<file path="config.mk">
export PLATFORM = ihp-sg13g2
export DESIGN_NAME = btn_conditioner_flat
export DESIGN_NICKNAME = d
export VERILOG_FILES = /design/src/rtl/btn_conditioner_if.sv /design/src/rtl/btn_conditioner.sv /design/src/flat_wrapper.sv
export SDC_FILE = /design/constraint.sdc
export NUM_CORES = 1
export LEC_CHECK = 0
export BUFFER_PORTS_ARGS = -buffer_cell sg13g2_buf_2
export CAP_MARGIN = 5
export CORE_MARGIN = 35
export CORE_UTILIZATION = 40
export CTS_BUF_LIST = sg13g2_buf_4
export CTS_CLUSTER_SIZE = 6
export DETAILED_ROUTE_END_ITERATION = 6
export PLACE_DENSITY = 0.55
export SLEW_MARGIN = 30
export SYNTH_ARGS = -nofsm -noshare
export SYNTH_HDL_FRONTEND = slang
export SYNTH_SLANG_ARGS = --single-unit
export TNS_END_PERCENT = 10
</file>
<file path="constraint.sdc">
create_clock -name clk -period 15.1 [get_ports clk]
set_input_delay 3.02 -clock clk [delete_from_list [all_inputs] [get_ports clk]]
set_output_delay 3.02 -clock clk [all_outputs]
set_load 0.1 [all_outputs]
</file>
<file path="src/rtl/btn_conditioner_if.sv">
// Button front-end bus: raw pins in, debounced level and event pulses out.
// Outputs are registered in the conditioner; there is no backpressure on this bus.
interface btn_conditioner_if #(
  parameter int NUM_BTN = 5
);
  logic [NUM_BTN-1:0] btn_raw;
  logic [NUM_BTN-1:0] level;
  logic [NUM_BTN-1:0] press;
  logic [NUM_BTN-1:0] rel;
  logic [NUM_BTN-1:0] rpt;

  modport master (output btn_raw, input level, press, rel, rpt);
  modport slave  (input btn_raw, output level, press, rel, rpt);
endinterface

</file>
<file path="src/rtl/btn_conditioner.sv">
// Per-channel sync + debounce + press/release pulses + hold-to-repeat; level/press/rel land
// 2+STABLE_CNT edges after a raw change. All outputs registered; no backpressure (pulses are fire-and-forget).
module btn_conditioner #(
  parameter int NUM_BTN      = 5,
  parameter int CNT_W        = 20,
  parameter int STABLE_CNT   = 1000000,
  parameter int ACTIVE_LOW   = 0,
  parameter int REPEAT_EN    = 1,
  parameter int RPT_W        = 26,
  parameter int REPEAT_DELAY = 25000000,
  parameter int REPEAT_RATE  = 5000000
) (
  input logic              clk,
  input logic              rst,
  btn_conditioner_if.slave bus
);

  localparam logic [NUM_BTN-1:0] POL        = {NUM_BTN{ACTIVE_LOW != 0}};
  localparam logic [CNT_W-1:0]   CNT_LAST   = CNT_W'(STABLE_CNT - 1);
  localparam logic [RPT_W-1:0]   DELAY_LAST = RPT_W'(REPEAT_DELAY - 1);
  localparam logic [RPT_W-1:0]   RATE_LAST  = RPT_W'(REPEAT_RATE - 1);

  typedef enum logic [1:0] {
    IDLE   = 2'd0,
    HOLD   = 2'd1,
    REPEAT = 2'd2
  } rpt_state_t;

  logic [NUM_BTN-1:0] sync_a;
  logic [NUM_BTN-1:0] sync_b;
  logic [NUM_BTN-1:0] level_q;
  logic [NUM_BTN-1:0] press_q;
  logic [NUM_BTN-1:0] rel_q;
  logic [NUM_BTN-1:0] rpt_q;

  // Polarity is folded in before the synchroniser so everything downstream is active-high.
  always_ff @(posedge clk or posedge rst) begin
    if (rst) begin
      sync_a <= '0;
      sync_b <= '0;
    end else begin
      sync_a <= bus.btn_raw ^ POL;
      sync_b <= sync_a;
    end
  end

  for (genvar i = 0; i < NUM_BTN; i++) begin : g_ch
    logic [CNT_W-1:0] cnt;
    logic             flip;

    assign flip = (sync_b[i] != level_q[i]) && (cnt == CNT_LAST);

    always_ff @(posedge clk or posedge rst) begin
      if (rst) begin
        cnt        <= '0;
        level_q[i] <= 1'b0;
        press_q[i] <= 1'b0;
        rel_q[i]   <= 1'b0;
      end else begin
        press_q[i] <= flip & sync_b[i];
        rel_q[i]   <= flip & ~sync_b[i];
        if ((sync_b[i] == level_q[i]) || flip) begin
          cnt <= '0;
        end else begin
          cnt <= cnt + 1'b1;
        end
        if (flip) begin
          level_q[i] <= sync_b[i];
        end
      end
    end

    if (REPEAT_EN != 0) begin : g_rpt
      rpt_state_t       state;
      logic [RPT_W-1:0] rc;

      // The FSM keys off the same-edge flip so the first rpt lands exactly REPEAT_DELAY edges after press.
      always_ff @(posedge clk or posedge rst) begin
        if (rst) begin
          state    <= IDLE;
          rc       <= '0;
          rpt_q[i] <= 1'b0;
        end else begin
          rpt_q[i] <= 1'b0;
          case (state)
            IDLE: begin
              if (flip && sync_b[i]) begin
                state <= HOLD;
                rc    <= '0;
              end
            end
            HOLD: begin
              if (flip) begin
                state <= IDLE;
                rc    <= '0;
              end else if (rc == DELAY_LAST) begin
                state    <= REPEAT;
                rc       <= '0;
                rpt_q[i] <= 1'b1;
              end else begin
                rc <= rc + 1'b1;
              end
            end
            REPEAT: begin
              if (flip) begin
                state <= IDLE;
                rc    <= '0;
              end else if (rc == RATE_LAST) begin
                rc       <= '0;
                rpt_q[i] <= 1'b1;
              end else begin
                rc <= rc + 1'b1;
              end
            end
            default: begin
              state <= IDLE;
              rc    <= '0;
            end
          endcase
        end
      end
    end else begin : g_no_rpt
      assign rpt_q[i] = 1'b0;
    end
  end

  assign bus.level = level_q;
  assign bus.press = press_q;
  assign bus.rel   = rel_q;
  assign bus.rpt   = rpt_q;

endmodule
</file>
<file path="src/flat_wrapper.sv">
// flat-port wrapper written by rule: the top's interface ports become plain ports
module btn_conditioner_flat 
#(
  parameter int NUM_BTN      = 5,
  parameter int CNT_W        = 20,
  parameter int STABLE_CNT   = 1000000,
  parameter int ACTIVE_LOW   = 0,
  parameter int REPEAT_EN    = 1,
  parameter int RPT_W        = 26,
  parameter int REPEAT_DELAY = 25000000,
  parameter int REPEAT_RATE  = 5000000
)
  (clk, rst, bus_btn_raw, bus_level, bus_press, bus_rel, bus_rpt);
  btn_conditioner_if #(.NUM_BTN(NUM_BTN)) bus_i ();
  input logic clk;
  input logic rst;
  input wire logic [$bits(bus_i.btn_raw)-1:0] bus_btn_raw;
  output wire logic [$bits(bus_i.level)-1:0] bus_level;
  output wire logic [$bits(bus_i.press)-1:0] bus_press;
  output wire logic [$bits(bus_i.rel)-1:0] bus_rel;
  output wire logic [$bits(bus_i.rpt)-1:0] bus_rpt;
  assign bus_i.btn_raw = bus_btn_raw;
  assign bus_level = bus_i.level;
  assign bus_press = bus_i.press;
  assign bus_rel = bus_i.rel;
  assign bus_rpt = bus_i.rpt;
  btn_conditioner #(.NUM_BTN(NUM_BTN), .CNT_W(CNT_W), .STABLE_CNT(STABLE_CNT), .ACTIVE_LOW(ACTIVE_LOW), .REPEAT_EN(REPEAT_EN), .RPT_W(RPT_W), .REPEAT_DELAY(REPEAT_DELAY), .REPEAT_RATE(REPEAT_RATE)) u_core (.clk(clk), .rst(rst), .bus(bus_i));
endmodule
</file>
<file path="ihp-sg13g2_excerpts/config.mk">
# Excerpt of ihp-sg13g2/config.mk
# The design's config.mk overrides what is set with ?=.
export DONT_USE_CELLS += \
sg13g2_lgcp_1 \
sg13g2_sighold \
sg13g2_slgcp_1 \
sg13g2_dfrbp_2
export IO_PLACER_V ?= Metal2
export IO_PLACER_H ?= Metal3
export MIN_ROUTING_LAYER    ?= Metal2
export MAX_ROUTING_LAYER    ?= Metal5
</file>
<file path="ihp-sg13g2_excerpts/tech.lef">
# Excerpt of ihp-sg13g2/lef/sg13g2_tech.lef
LAYER Metal1
  TYPE ROUTING ;
  DIRECTION HORIZONTAL ;
  PITCH 0.42 ;
  WIDTH 0.16 ;
END Metal1
LAYER Metal2
  TYPE ROUTING ;
  DIRECTION VERTICAL ;
  PITCH 0.48 ;
  WIDTH 0.20 ;
END Metal2
LAYER Metal3
  TYPE ROUTING ;
  DIRECTION HORIZONTAL ;
  PITCH 0.42 ;
  WIDTH 0.20 ;
END Metal3
LAYER Metal4
  TYPE ROUTING ;
  DIRECTION VERTICAL ;
  PITCH 0.48 ;
  WIDTH 0.20 ;
END Metal4
LAYER Metal5
  TYPE ROUTING ;
  DIRECTION HORIZONTAL ;
  PITCH 0.42 ;
  WIDTH 0.20 ;
END Metal5
# Excerpt of ihp-sg13g2/lef/sg13g2_stdcell.lef
SITE CoreSite
  CLASS CORE ;
  SIZE 0.48 BY 3.78 ;
END CoreSite
</file>
<file path="ihp-sg13g2_excerpts/setRC.tcl">
# Excerpt of ihp-sg13g2/setRC.tcl
# Resistance in kohm and capacitance in pF, per um of wire. Final timing uses extracted values instead.
set_layer_rc -layer Metal2 -resistance 2.53519E-03 -capacitance 1.69121E-04
set_layer_rc -layer Metal3 -resistance 1.54329E-03 -capacitance 1.82832E-04
set_layer_rc -layer Metal4 -resistance 6.31424E-04 -capacitance 1.66454E-04
set_layer_rc -layer Metal5 -resistance 6.84051E-04 -capacitance 8.57431E-05
set_wire_rc -signal -resistance 2.07259E-03 -capacitance 1.73072E-04
set_wire_rc -clock -resistance 2.48603E-03 -capacitance 1.44812E-04
</file>
<file path="ihp-sg13g2_excerpts/cells.lib">
/* Parts of the Liberty data used for synthesis and timing (excerpt, values as in the source). It
   holds, for a selection of cell families, the type with the most total area after synthesis (run
   1). It also covers part of the worst setup path after synthesis (run 1). Some of that path's arcs
   have their delay table, with only the index points near the path's slews and loads. The other
   tables are samples, cut to their first index points. Other cells, attributes and tables are
   omitted. */
/* ihp-sg13g2/lib/sg13g2_stdcell_typ_1p20V_25C.lib */
library (sg13g2_stdcell_typ_1p20V_25C) {
  delay_model : table_lookup;
  capacitive_load_unit (1,pf);
  leakage_power_unit : "1pW";
  time_unit : "1ns";
  voltage_unit : "1V";
  nom_temperature : 25;
  nom_voltage : 1.2;
  operating_conditions (sg13g2_stdcell_typ_1p20V_25C) {
    process : 1;
    temperature : 25;
    voltage : 1.2;
  }
  power_lut_template (POWER_7x7ds1) {
    variable_1 : input_transition_time;
    variable_2 : total_output_net_capacitance;
  }
  lu_table_template (TIMING_DELAY_7x7ds1) {
    variable_1 : input_net_transition;
    variable_2 : total_output_net_capacitance;
  }
  power_lut_template (passive_POWER_7x1ds1) {
    variable_1 : input_transition_time;
  }
  cell (sg13g2_a21oi_1) {
    area : 9.072;
    cell_leakage_power : 114.477;
    pin (Y) {
      direction : "output";
      function : "!((A1*A2)+B1)";
    }
    pin (A1) {
      direction : "input";
      capacitance : 0.00301392;
      rise_capacitance : 0.00298592;
      fall_capacitance : 0.00304192;
    }
    pin (A2) {
      direction : "input";
      capacitance : 0.00304949;
      rise_capacitance : 0.00309582;
      fall_capacitance : 0.00300316;
    }
    pin (B1) {
      direction : "input";
      capacitance : 0.00287829;
      rise_capacitance : 0.0029488;
      fall_capacitance : 0.00280779;
    }
  }
  cell (sg13g2_dfrbpq_1) {
    area : 48.9888;
    cell_leakage_power : 510.516;
    pin (Q) {
      direction : "output";
      function : "IQ";
      timing () {
        related_pin : "CLK";
        timing_sense : non_unate;
        timing_type : rising_edge;
        cell_rise (TIMING_DELAY_7x7ds1) {
          index_1 ("0.0186, 0.0966");
          index_2 ("0.108, 0.18, 0.3");
          values ( \
            "0.456284, 0.655461, 0.98727", \
            "0.494267, 0.693571, 1.02603" \
          );
        }
      }
    }
    pin (CLK) {
      direction : "input";
      capacitance : 0.00276968;
      rise_capacitance : 0.00296935;
      fall_capacitance : 0.00253673;
      internal_power () {
        rise_power (passive_POWER_7x1ds1) {
          index_1 ("0.0186, 0.0966, 0.174");
          values ( \
            "0.0110468, 0.0106605, 0.0106869" \
          );
        }
      }
    }
    pin (D) {
      direction : "input";
      capacitance : 0.00141962;
      rise_capacitance : 0.00140953;
      fall_capacitance : 0.00142972;
    }
    pin (RESET_B) {
      direction : "input";
      capacitance : 0.00508666;
      rise_capacitance : 0.00509659;
      fall_capacitance : 0.00507838;
    }
    ff (IQ,IQN) {
      clear : "RESET_B'";
      clocked_on : "CLK";
      next_state : "D";
    }
  }
  cell (sg13g2_nor2_1) {
    area : 7.2576;
    cell_leakage_power : 82.9235;
    pin (Y) {
      direction : "output";
      function : "!(A+B)";
      internal_power () {
        related_pin : "B";
        rise_power (POWER_7x7ds1) {
          index_1 ("0.0186, 0.0966");
          index_2 ("0.001, 0.0234, 0.039");
          values ( \
            "0.00214703, 0.00254861, 0.00255102", \
            "0.00206685, 0.00230515, 0.00233929" \
          );
        }
      }
    }
    pin (A) {
      direction : "input";
      capacitance : 0.00304068;
      rise_capacitance : 0.00301218;
      fall_capacitance : 0.00306918;
    }
    pin (B) {
      direction : "input";
      capacitance : 0.00291906;
      rise_capacitance : 0.00299277;
      fall_capacitance : 0.00284534;
    }
  }
  cell (sg13g2_o21ai_1) {
    area : 9.072;
    cell_leakage_power : 126.64;
    pin (Y) {
      direction : "output";
      function : "!((A1+A2)*B1)";
    }
    pin (A1) {
      direction : "input";
      capacitance : 0.00337155;
      rise_capacitance : 0.00346418;
      fall_capacitance : 0.00327892;
    }
    pin (A2) {
      direction : "input";
      capacitance : 0.0033406;
      rise_capacitance : 0.00352754;
      fall_capacitance : 0.00315366;
    }
    pin (B1) {
      direction : "input";
      capacitance : 0.00320963;
      rise_capacitance : 0.00329962;
      fall_capacitance : 0.00311964;
    }
  }
  cell (sg13g2_xnor2_1) {
    area : 14.5152;
    cell_leakage_power : 194.767;
    pin (Y) {
      direction : "output";
      function : "!(A^B)";
    }
    pin (A) {
      direction : "input";
      capacitance : 0.00562179;
      rise_capacitance : 0.00565498;
      fall_capacitance : 0.0055886;
    }
    pin (B) {
      direction : "input";
      capacitance : 0.00508831;
      rise_capacitance : 0.00510961;
      fall_capacitance : 0.00506701;
    }
  }
}
</file>
### Word-level counts from Yosys, hierarchy flattened

Index checks and enable logic that the tools add are counted.

| storage, ports and cells | value |
|---|---|
| bits in registers | 270 |
| input port bits | 7 |
| output and inout bits | 20 |
| logic and storage cells | 222 |

| cells by class | value |
|---|---|
| $add $sub $neg | 10 |
| eq/ne operators | 50 |
| mux-type cells | 85 |
| bitwise logic cells | 15 |
| reductions and logical operators | 25 |

Operators by type and width:

| cell | count |
|---|---|
| 26-bit 2-to-1 mux | 25 |
| 26-bit case mux with 3 select lines | 5 |
| 26-bit by 1-bit adder with 26-bit output, second input constant | 5 |
| 26-bit by 23-bit == test with 1-bit output, second input constant | 5 |
| 26-bit by 25-bit == test with 1-bit output, second input constant | 5 |
| 20-bit by 1-bit adder with 20-bit output, second input constant | 5 |
| 20-bit == test, second input constant | 5 |
| 20-bit 2-to-1 mux | 5 |
| 2-bit 2-to-1 mux | 20 |
| 2-bit case mux with 3 select lines | 5 |
| 1-bit 2-to-1 mux | 20 |
| 2-bit by 1-bit != test with 1-bit output, second input constant | 10 |
| 3-bit by 1-bit != test with 1-bit output, second input constant | 5 |
| 3-bit AND reduction | 5 |
| 1-bit bitwise AND | 10 |
| 2-bit by 1-bit == test with 1-bit output, second input constant | 5 |
| 2-bit == test, second input constant | 5 |
| 1-bit logical AND | 10 |
| 2-bit zero test | 5 |
| 1-bit case mux with 2 select lines | 5 |
| 1-bit == test | 5 |
| 1-bit logical OR | 5 |
| 1-bit != test | 5 |
| 1-bit NOT | 5 |

### Logic depth before layout (Yosys ltp)

Gate-level depths: netlist (run 1).

| depth | value |
|---|---|
| depth in word-level cells | 5 |
| mapped depth | 11 |
| gate-level depth less buffers | 7 |

### Worst setup path after synthesis (run 1)

Ideal clock, no wire load.

| timing path | value |
|---|---|
| kind | flip-flop to output port |
| start point | reg u_core.level_q[3], in the netlist u_core.bus.level[3] |
| end point | out bus_level[3] |
| arrival time | 469 ps |
| required time | 12080 ps |
| setup slack | 11611 ps |
| cell stages (with the launch flop) | 1 |
| path buffers | 0 |
| cell sequence | dfrbpq_1 |

RTL lines:

| what | line | RTL |
|---|---|---|
| from (decl) | btn_conditioner.sv:31 | `logic [NUM_BTN-1:0] level_q;` |
| from (signal, indexed assignment) | btn_conditioner.sv:68 | `level_q[i] <= sync_b[i];` |
| to (decl) | flat_wrapper.sv:18 | `output wire logic [$bits(bus_i.level)-1:0] bus_level;` |

No word-level cell between the ends.

### The excerpt's cells in the synthesized netlist (run 1)

Cells by type:

| library cell | count | area (µm²) |
|---|---|---|
| dfrbpq_1 | 270 | 13227.0 |
| nor2_1 | 196 | 1422.5 |
| xnor2_1 | 80 | 1161.2 |
| a21oi_1 | 105 | 952.6 |
| o21ai_1 | 92 | 834.6 |
| other types (37) | 845 | 8831.6 |
| all cells | 1588 | 26429.5 |

### Cell delays on the worst setup path before layout (run 1)

Ideal clock, no wire load.

| launch | value |
|---|---|
| kind | flip-flop to output port |
| launch clock arrival | 0.0000 ns |

Arcs:

| library cell | arc | edge in and out | slew at the input (ns) | load (pF) | cell delay (ns) |
|---|---|---|---|---|---|
| dfrbpq_1 | CLK->Q | rise->rise | 0.0000 | 0.1160 | 0.4694 |

| end of the path | value |
|---|---|
| arrival time | 0.4694 ns |
| required time | 12.0800 ns |
| setup slack | 11.6106 ns |

==> out/qor.yml, run 1 <==
place:
  routabilityCongestion: 0.461
  hpwl_um: 30000
  dpl_cell_area_sq_um: 26100
  dpl.cell_count: 1569
  portBuffers: 26
setup_path:
  cpMostUsedCell: "buf_1"
  cpLargestDelayFamily: "buffers and inverters"
  critPathArrivalTime_ps: 4570
  slowest_stage: "buf_1"
  cp-end-kind: "async pin"
  crit_type: "primary input to async pin"
  required_ps: 15320
  cp_slowest_stage_delay_ps: 250
  worstPathMaxFanout: 8
  cp-start-kind: "primary input"
  path_cells: "buf_2 > inv_1 > buf_1 > buf_1 > buf_1 > buf_1 > buf_1 > buf_1"
  worst-path-buf-inv: 8
floorplan:
  initial_core_util: 0.406
  nWellTaps: 0
  ios: 27
  rows: 67
  die_y_um: 327
  die_area_sq_um: 107000
  core_sq_um: 65000
  die_w_um: 327
synth:
  seq_area_frac_synth: 0.500
  synth_nets: 1595
  syn_avg_cell_area_sq_um: 16.6
  synth-main-ff-cell: "dfrbpq_1"
  yosys_warnings: 1
  ys_ff_latch: 270
  syn_inst: 1588
  ys_types: 42
  synthesis.area_sq_um: 26400
finish:
  drive_above_1_share: 0.0855
  syn_to_final_growth_pct: 2.85
  n_antenna_cell: 0
  n_fill_cell: 3997
  final_nets: 1638
  register_area_sq_um: 13200
  final_area_sq_um: 27200
  multi_input_area_sq_um: 11700
  stdcell_count: 1661
route:
  wl_per_cell_um: 24.9
  top_layer_used: "Metal5"
  dr.pass1.iters: 4
  route.vias.total: 10900
  wl_metal4_um: 487
  drt_iter0_markers: 460
  metal2_length_um: 22200
  wl_um: 41400
  wl_metal3_um: 18700
  viasPerCell: 6.54
  drtAntennaViolNets: 0
  drc_errors: 0
worst_hold_path:
  hp-class: "flip-flop to flip-flop"
timing:
  setup_tns_ps: 0
  tightestPinTransition_ps: 651
  finalCriticalPeriod_ps: 4350
  fin_worst_skew_ps: 16.5
  rsz0062_at_grt: "no"
  slew_viol_final: 0
  fin_crit_sh: 0.288
  hold_viol: 0
  max_freq_ghz: 0.230
  drv_fanout: 0
  relSlewSlack: 0.740
  setup_violations: 0
grt:
  grt_first_pass_wirelength_um: 66800
  track_usage: 0.0491
  overflow: 0
  first_global_vias: 11100
  antenna_found_initial: 0
  grt_start_max_net_pins: 9
pwr:
  vdd_ir_drop_max_mv: 0.604
  p_leak_uw: 2.45
  power_density_nw_per_um2: 48.9
clock_network:
  cts_hold_buf: 0
  ctsResizeCount: 0
  root_buffer: "buf_4"
  cts.sink_count: 270
  htreeDepth: 3
  post-cts-setup-buffers: 0
  clkTransAtPathRegs_ps: 40
  cts_tree: "built"
  clkLatencyLatePin_ps: 400
  clockBufferDepth: 3
  cts_buffers: 60
run_status:
  status: "finished, final reports clean"
run:
  maxCapViolCount: 0
[sequential cells by signal (all words and copies together), names as in the netlist]
| name | flops |
|---|---|
| u_core.g_ch.g_rpt.rc | 130 |
| u_core.g_ch.cnt | 100 |
| u_core.g_ch.g_rpt.state | 10 |
| u_core.bus.level | 5 |
| u_core.bus.press | 5 |
| u_core.bus.rel | 5 |
| u_core.bus.rpt | 5 |
| u_core.sync_a | 5 |
| u_core.sync_b | 5 |
[logic make-up (layout without fill, tap and decap cells)]
kind of cell    count (synthesis)  count (layout)  synth area share
flops                         270             270             0.500
buf+inv                       181             254            0.0562
mux                             3               3           0.00206
xor+xnor                      154             154            0.0846
compound gates                243             243            0.0888
simple gates                  737             737             0.268
[final cells by class]
type / count / share of cell area
clock inverter: 27 / 0.00607
clock buffer: 65 / 0.0347
inverter: 56 / 0.0115
sequential: 270 / 0.487
multi-input combinational: 1137 / 0.431
timing repair buffer: 106 / 0.0300
[cells in the final DEF (no fill, tap or decap), types with 20 or more instances in the layout]
| master | count |
|---|---|
| inv_1 | 73 |
| dfrbpq_1 | 270 |
| o21ai_1 | 92 |
| a22oi_1 | 23 |
| nand3b_1 | 20 |
| or3_1 | 41 |
| nor2b_1 | 22 |
| buf_1 | 80 |
| nor4_1 | 29 |
| xor2_1 | 74 |
| xnor2_1 | 80 |
| buf_4 | 65 |
| and2_1 | 42 |
| and4_1 | 25 |
| nand3_1 | 68 |
| a21oi_1 | 105 |
| or2_1 | 21 |
| nor2_1 | 196 |
| nand4_1 | 69 |
| nand2_1 | 105 |
| buf_2 | 26 |
[path summary, 6_finish.rpt]
path / start / to / slack, ps / cells after the start
max: rst / u_core.sync_b[1]$_DFF_PP0_ / 10750 / 8
min: u_core.sync_a[1]$_DFF_PP0_ / u_core.sync_b[1]$_DFF_PP0_ / 200 / 0
max reg2reg: u_core.sync_b[4]$_DFF_PP0_ / u_core.g_ch[4].g_rpt.rc[14]$_DFFE_PP0P_ / 12950 / 9
min reg2reg: u_core.sync_a[1]$_DFF_PP0_ / u_core.sync_b[1]$_DFF_PP0_ / 200 / 0
max in group clk: u_core.bus.level[3]$_DFFE_PP0P_ / bus_level[3] / 11210 / 1
min in group asynchronous: rst / u_core.g_ch[2].g_rpt.rc[9]$_DFFE_PP0P_ / 2950 / 2
[per-stage QoR]
stage	worst slack (ps)	power [uW]	hold slack, ps	utilization
CTS	10690	1340	198	0.418
floorplan	7310	1010	184	-
finish	10750	1330	198	0.418
detailed placement	10270	1000	184	0.401
global placement	10320	1000	184	0.401
global route	10590	1370	207	0.418
[synthesized netlist by cell type, types with 10 or more instances]
cell | number | area, sq um
dfrbpq_1 | 270 | 13200
nor2_1 | 196 | 1420
a21oi_1 | 105 | 953
nand2_1 | 105 | 762
o21ai_1 | 92 | 835
xnor2_1 | 80 | 1160
xor2_1 | 74 | 1070
buf_1 | 69 | 501
nand4_1 | 69 | 751
nand3_1 | 68 | 617
inv_1 | 54 | 294
and2_1 | 42 | 381
or3_1 | 41 | 521
buf_2 | 40 | 363
nor4_1 | 29 | 316
and4_1 | 25 | 363
a22oi_1 | 23 | 250
nor2b_1 | 22 | 200
or2_1 | 21 | 191
nand3b_1 | 20 | 254
nor3_1 | 18 | 163
or4_1 | 18 | 261
and3_1 | 15 | 191
nand2b_1 | 14 | 127
a21o_1 | 13 | 165
nor4_2 | 13 | 283
buf_4 | 10 | 145
[where the power goes]
part | switching, uW | internal, uW
logic | 13.7 | 4.97
registers | 2.94 | 968
clock network | 174 | 164
[metal layers]
layer   vias up  global-route usage
Metal1     5776                   -
Metal2     4985               0.117
Metal3       99              0.0824
Metal4        5                   0
Metal5        -                   0
No activity file was read; power rests on OpenSTA's default activity.
==> inputs of run 2 (changes only) <==
--- a/config.mk
+++ b/config.mk
@@ -12,7 +12,7 @@
 export CTS_BUF_LIST = sg13g2_buf_4
 export CTS_CLUSTER_SIZE = 6
 export DETAILED_ROUTE_END_ITERATION = 6
-export PLACE_DENSITY = 0.55
+export PLACE_DENSITY = 0.58
 export SLEW_MARGIN = 30
 export SYNTH_ARGS = -nofsm -noshare
 export SYNTH_HDL_FRONTEND = slang
==> constraint.sdc (replaced) <==
create_clock -name clk -period 3.6 [get_ports clk]
set_input_delay 0.72 -clock clk [delete_from_list [all_inputs] [get_ports clk]]
set_output_delay 0.72 -clock clk [all_outputs]
set_load 0.1 [all_outputs]
==> run 2 against run 1 <==
Compared with the run above:
- count of clock-buffer cells in the layout unchanged
- power increased to 4.2 times the previous value
- non-clock buffer count decreased by 3
- via count increased by 0.58%
- setup slack got worse by 9100 ps
- critical path depth decreased by 1
- register-to-register slack got worse by 11000 ps
- clock skew increased by 0.94 ps
- combinational power increased to 4.3 times the previous value
- critical path type is now flip-flop to flip-flop
- critical endpoint is now u_core.g_ch[1].g_rpt.rc[24]$_DFFE_PP0P_
- highest routed layer unchanged
==> out/qor.yml, run 2 (same netlist as run 1, synthesis figures left out) <==
setup_path:
  cpMostUsedCell: "nor4_2"
  cp_slowest_stage_delay_ps: 380  # +130 ps
  cp-start-kind: "flip-flop"
  r2r_cells: 7  # -2
  path_cells: "nor4_2 > nand4_1 > nor4_2 > o21ai_1 > buf_1 > or3_2 > a21oi_1"
  worst-path-buf-inv: 1  # -7
  worstPathMaxFanout: 8  # unchanged
  crit_type: "flip-flop to flip-flop"
  slowest_stage: "nor4_2"
  r2r_slack_ps: 1630  # -11320 ps
  required_ps: 3870  # -11450 ps
  cpLargestDelayFamily: "simple AND/OR/NAND/NOR gates"
  timing.rr.start: "u_core.g_ch[1].cnt[10]$_DFF_PP0_"
  cp-end-kind: "flip-flop"
  critPathArrivalTime_ps: 2240  # -2330 ps
  r2r_end: "u_core.g_ch[1].g_rpt.rc[24]$_DFFE_PP0P_"
route:
  viasPerCell: 6.62  # +1.1%
  wl_um: 41200  # -0.67%
  drtAntennaViolNets: 0  # unchanged
  drc_errors: 0  # unchanged
  drt_iter0_markers: 434  # -5.7%
  dr.pass1.iters: 4  # unchanged
  wl_per_cell_um: 24.9  # -0.13%
  route.vias.total: 10900  # +0.58%
clock_network:
  cts_tree: "built"
  cts_hold_buf: 0  # unchanged
  root_buffer: "buf_4"
  post-cts-setup-buffers: 0  # unchanged
  cts_buffers: 58  # -3.3%
  ctsResizeCount: 0  # unchanged
  htreeDepth: 3  # unchanged
  clkTransAtPathRegs_ps: 50  # about the same
  clkLatencyLatePin_ps: 400  # about the same
  clockBufferDepth: 3  # unchanged
  cts.sink_count: 270  # unchanged
finish:
  n_fill_cell: 3973  # -0.60%
  regMostFlops: "u_core.g_ch.g_rpt.rc"
  final_area_sq_um: 27100  # -0.23%
  final_cell_mix: "dfrbpq_1, nor2_1, nand2_1, a21oi_1, o21ai_1"
  final_nets: 1633  # -0.31%
  final_common_cell: "dfrbpq_1"
  top_regs: "u_core.g_ch.g_rpt.rc (130), u_core.g_ch.cnt (100), u_core.g_ch.g_rpt.state (10)"
  drive_above_1_share: 0.0829  # -0.00256
  syn_to_final_growth_pct: 2.61
  n_antenna_cell: 0  # unchanged
  largest_reg_flops: 130  # unchanged
floorplan:
  core_sq_um: 65000  # unchanged
  die_area_sq_um: 107000  # unchanged
  ios: 27  # unchanged
  die_y_um: 327  # unchanged
  initial_core_util: 0.406  # unchanged
  die_w_um: 327  # unchanged
  rows: 67  # unchanged
  nWellTaps: 0  # unchanged
grt:
  overflow: 0  # unchanged
  grt_first_pass_wirelength_um: 67700  # +1.4%
  antenna_found_initial: 0  # unchanged
  first_global_vias: 11200  # +0.55%
  grt_start_max_net_pins: 9  # unchanged
  track_usage: 0.0497  # +0.000586
pwr:
  p_leak_uw: 2.46  # +0.36%
  power.total_uw: 5550  # +320%
  power_density_nw_per_um2: 205  # +320%
  vdd_ir_drop_max_mv: 6.53  # +980%
timing:
  rsz0062_at_grt: "no"
  hold_viol: 0  # unchanged
  fin_crit_sh: 0.547
  worst_hold_slack_ps: 195  # -2.61 ps
  fin_worst_skew_ps: 17.4  # +0.937 ps
  finalCriticalPeriod_ps: 1970
  slew_viol_final: 0  # unchanged
  tightestPinTransition_ps: 612  # -39.5 ps
  setup_tns_ps: 0  # unchanged
  drv_fanout: 0  # unchanged
  setup_violations: 0  # unchanged
  max_freq_ghz: 0.508
  relSlewSlack: 0.756  # +0.0158
  setup_slack_ps: 1630  # -9120 ps
run:
  maxCapViolCount: 0  # unchanged
place:
  hpwl_um: 29700  # -1.2%
  dpl_cell_area_sq_um: 26100  # about the same
  dp_slack_ps: 1660  # -8610 ps
  portBuffers: 26  # unchanged
  routabilityCongestion: 0.461  # about the same
worst_hold_path:
  min_delay_path_depth: 0  # unchanged
  hp-class: "flip-flop to flip-flop"
  min-delay-start: "u_core.sync_a[0]$_DFF_PP0_"
  holdPathEnd: "u_core.sync_b[0]$_DFF_PP0_"
run_status:
  status: "finished, final reports clean"
## run 2: power by group
| part | total (uW) | internal [uW] | switching [uW] |
|---|---|---|---|
| Combinational | 80.1 | 20.8 | 59.2 |
| Sequential | 4070 | 4060 | 11.7 |
| Clock | 1400 | 680 | 721 |
| Total | 5550 | 4760 | 792 |
## run 2: through the flow
step,cells,utilization
after global placement,1566,0.401
after global routing,1652,0.417
after floorplan,1588,-
final,1652,0.417
after detailed placement,1566,0.401
after CTS,1652,0.417
## run 2: worst max-delay path by stage
stage | startpoint | endpoint | slack (ps) | cells after the start
2_1_floorplan | rst | u_core.bus.level[0]$_DFFE_PP0P_ | 370 | 1
5_1_grt | u_core.g_ch[4].cnt[0]$_DFF_PP0_ | u_core.g_ch[4].g_rpt.rc[16]$_DFFE_PP0P_ | 1460 | 8
6_report | u_core.g_ch[1].cnt[10]$_DFF_PP0_ | u_core.g_ch[1].g_rpt.rc[24]$_DFFE_PP0P_ | 1630 | 7
3_5_place_dp | u_core.g_ch[2].cnt[0]$_DFF_PP0_ | u_core.g_ch[2].g_rpt.rc[22]$_DFFE_PP0P_ | 1660 | 6
4_1_cts | u_core.g_ch[4].cnt[0]$_DFF_PP0_ | u_core.g_ch[4].g_rpt.rc[15]$_DFFE_PP0P_ | 1640 | 8
3_3_place_gp | u_core.g_ch[1].cnt[10]$_DFF_PP0_ | u_core.g_ch[1].g_rpt.rc[21]$_DFFE_PP0P_ | 1690 | 7
## run 2: final cells by class
cell class | instances | area [sq um] | area share
Sequential cell | 270 | 13200 | 0.488
Multi-Input combinational cell | 1137 | 11700 | 0.432
Clock inverter | 21 | 122 | 0.00448
Clock buffer | 65 | 943 | 0.0348
Timing Repair Buffer | 103 | 795 | 0.0293
Inverter | 56 | 314 | 0.0116
## run 2: worst reg2reg max path: stages, from the launching register on
cell	delay, ps
dfrbpq_1	240
nor4_2	150
nand4_1	300
nor4_2	380
o21ai_1	300
buf_1	210
or3_2	210
a21oi_1	70
## run 2: metal layers
metal   GRT usage  vias to the layer above  routed length (um)  share of wire
Metal5          0                        -                  12        0.00029
Metal4          0                        2                 726          0.018
Metal3     0.0819                      143               18200           0.44
Metal2      0.121                     5021               22300           0.54
Metal1          -                     5762                   -              -
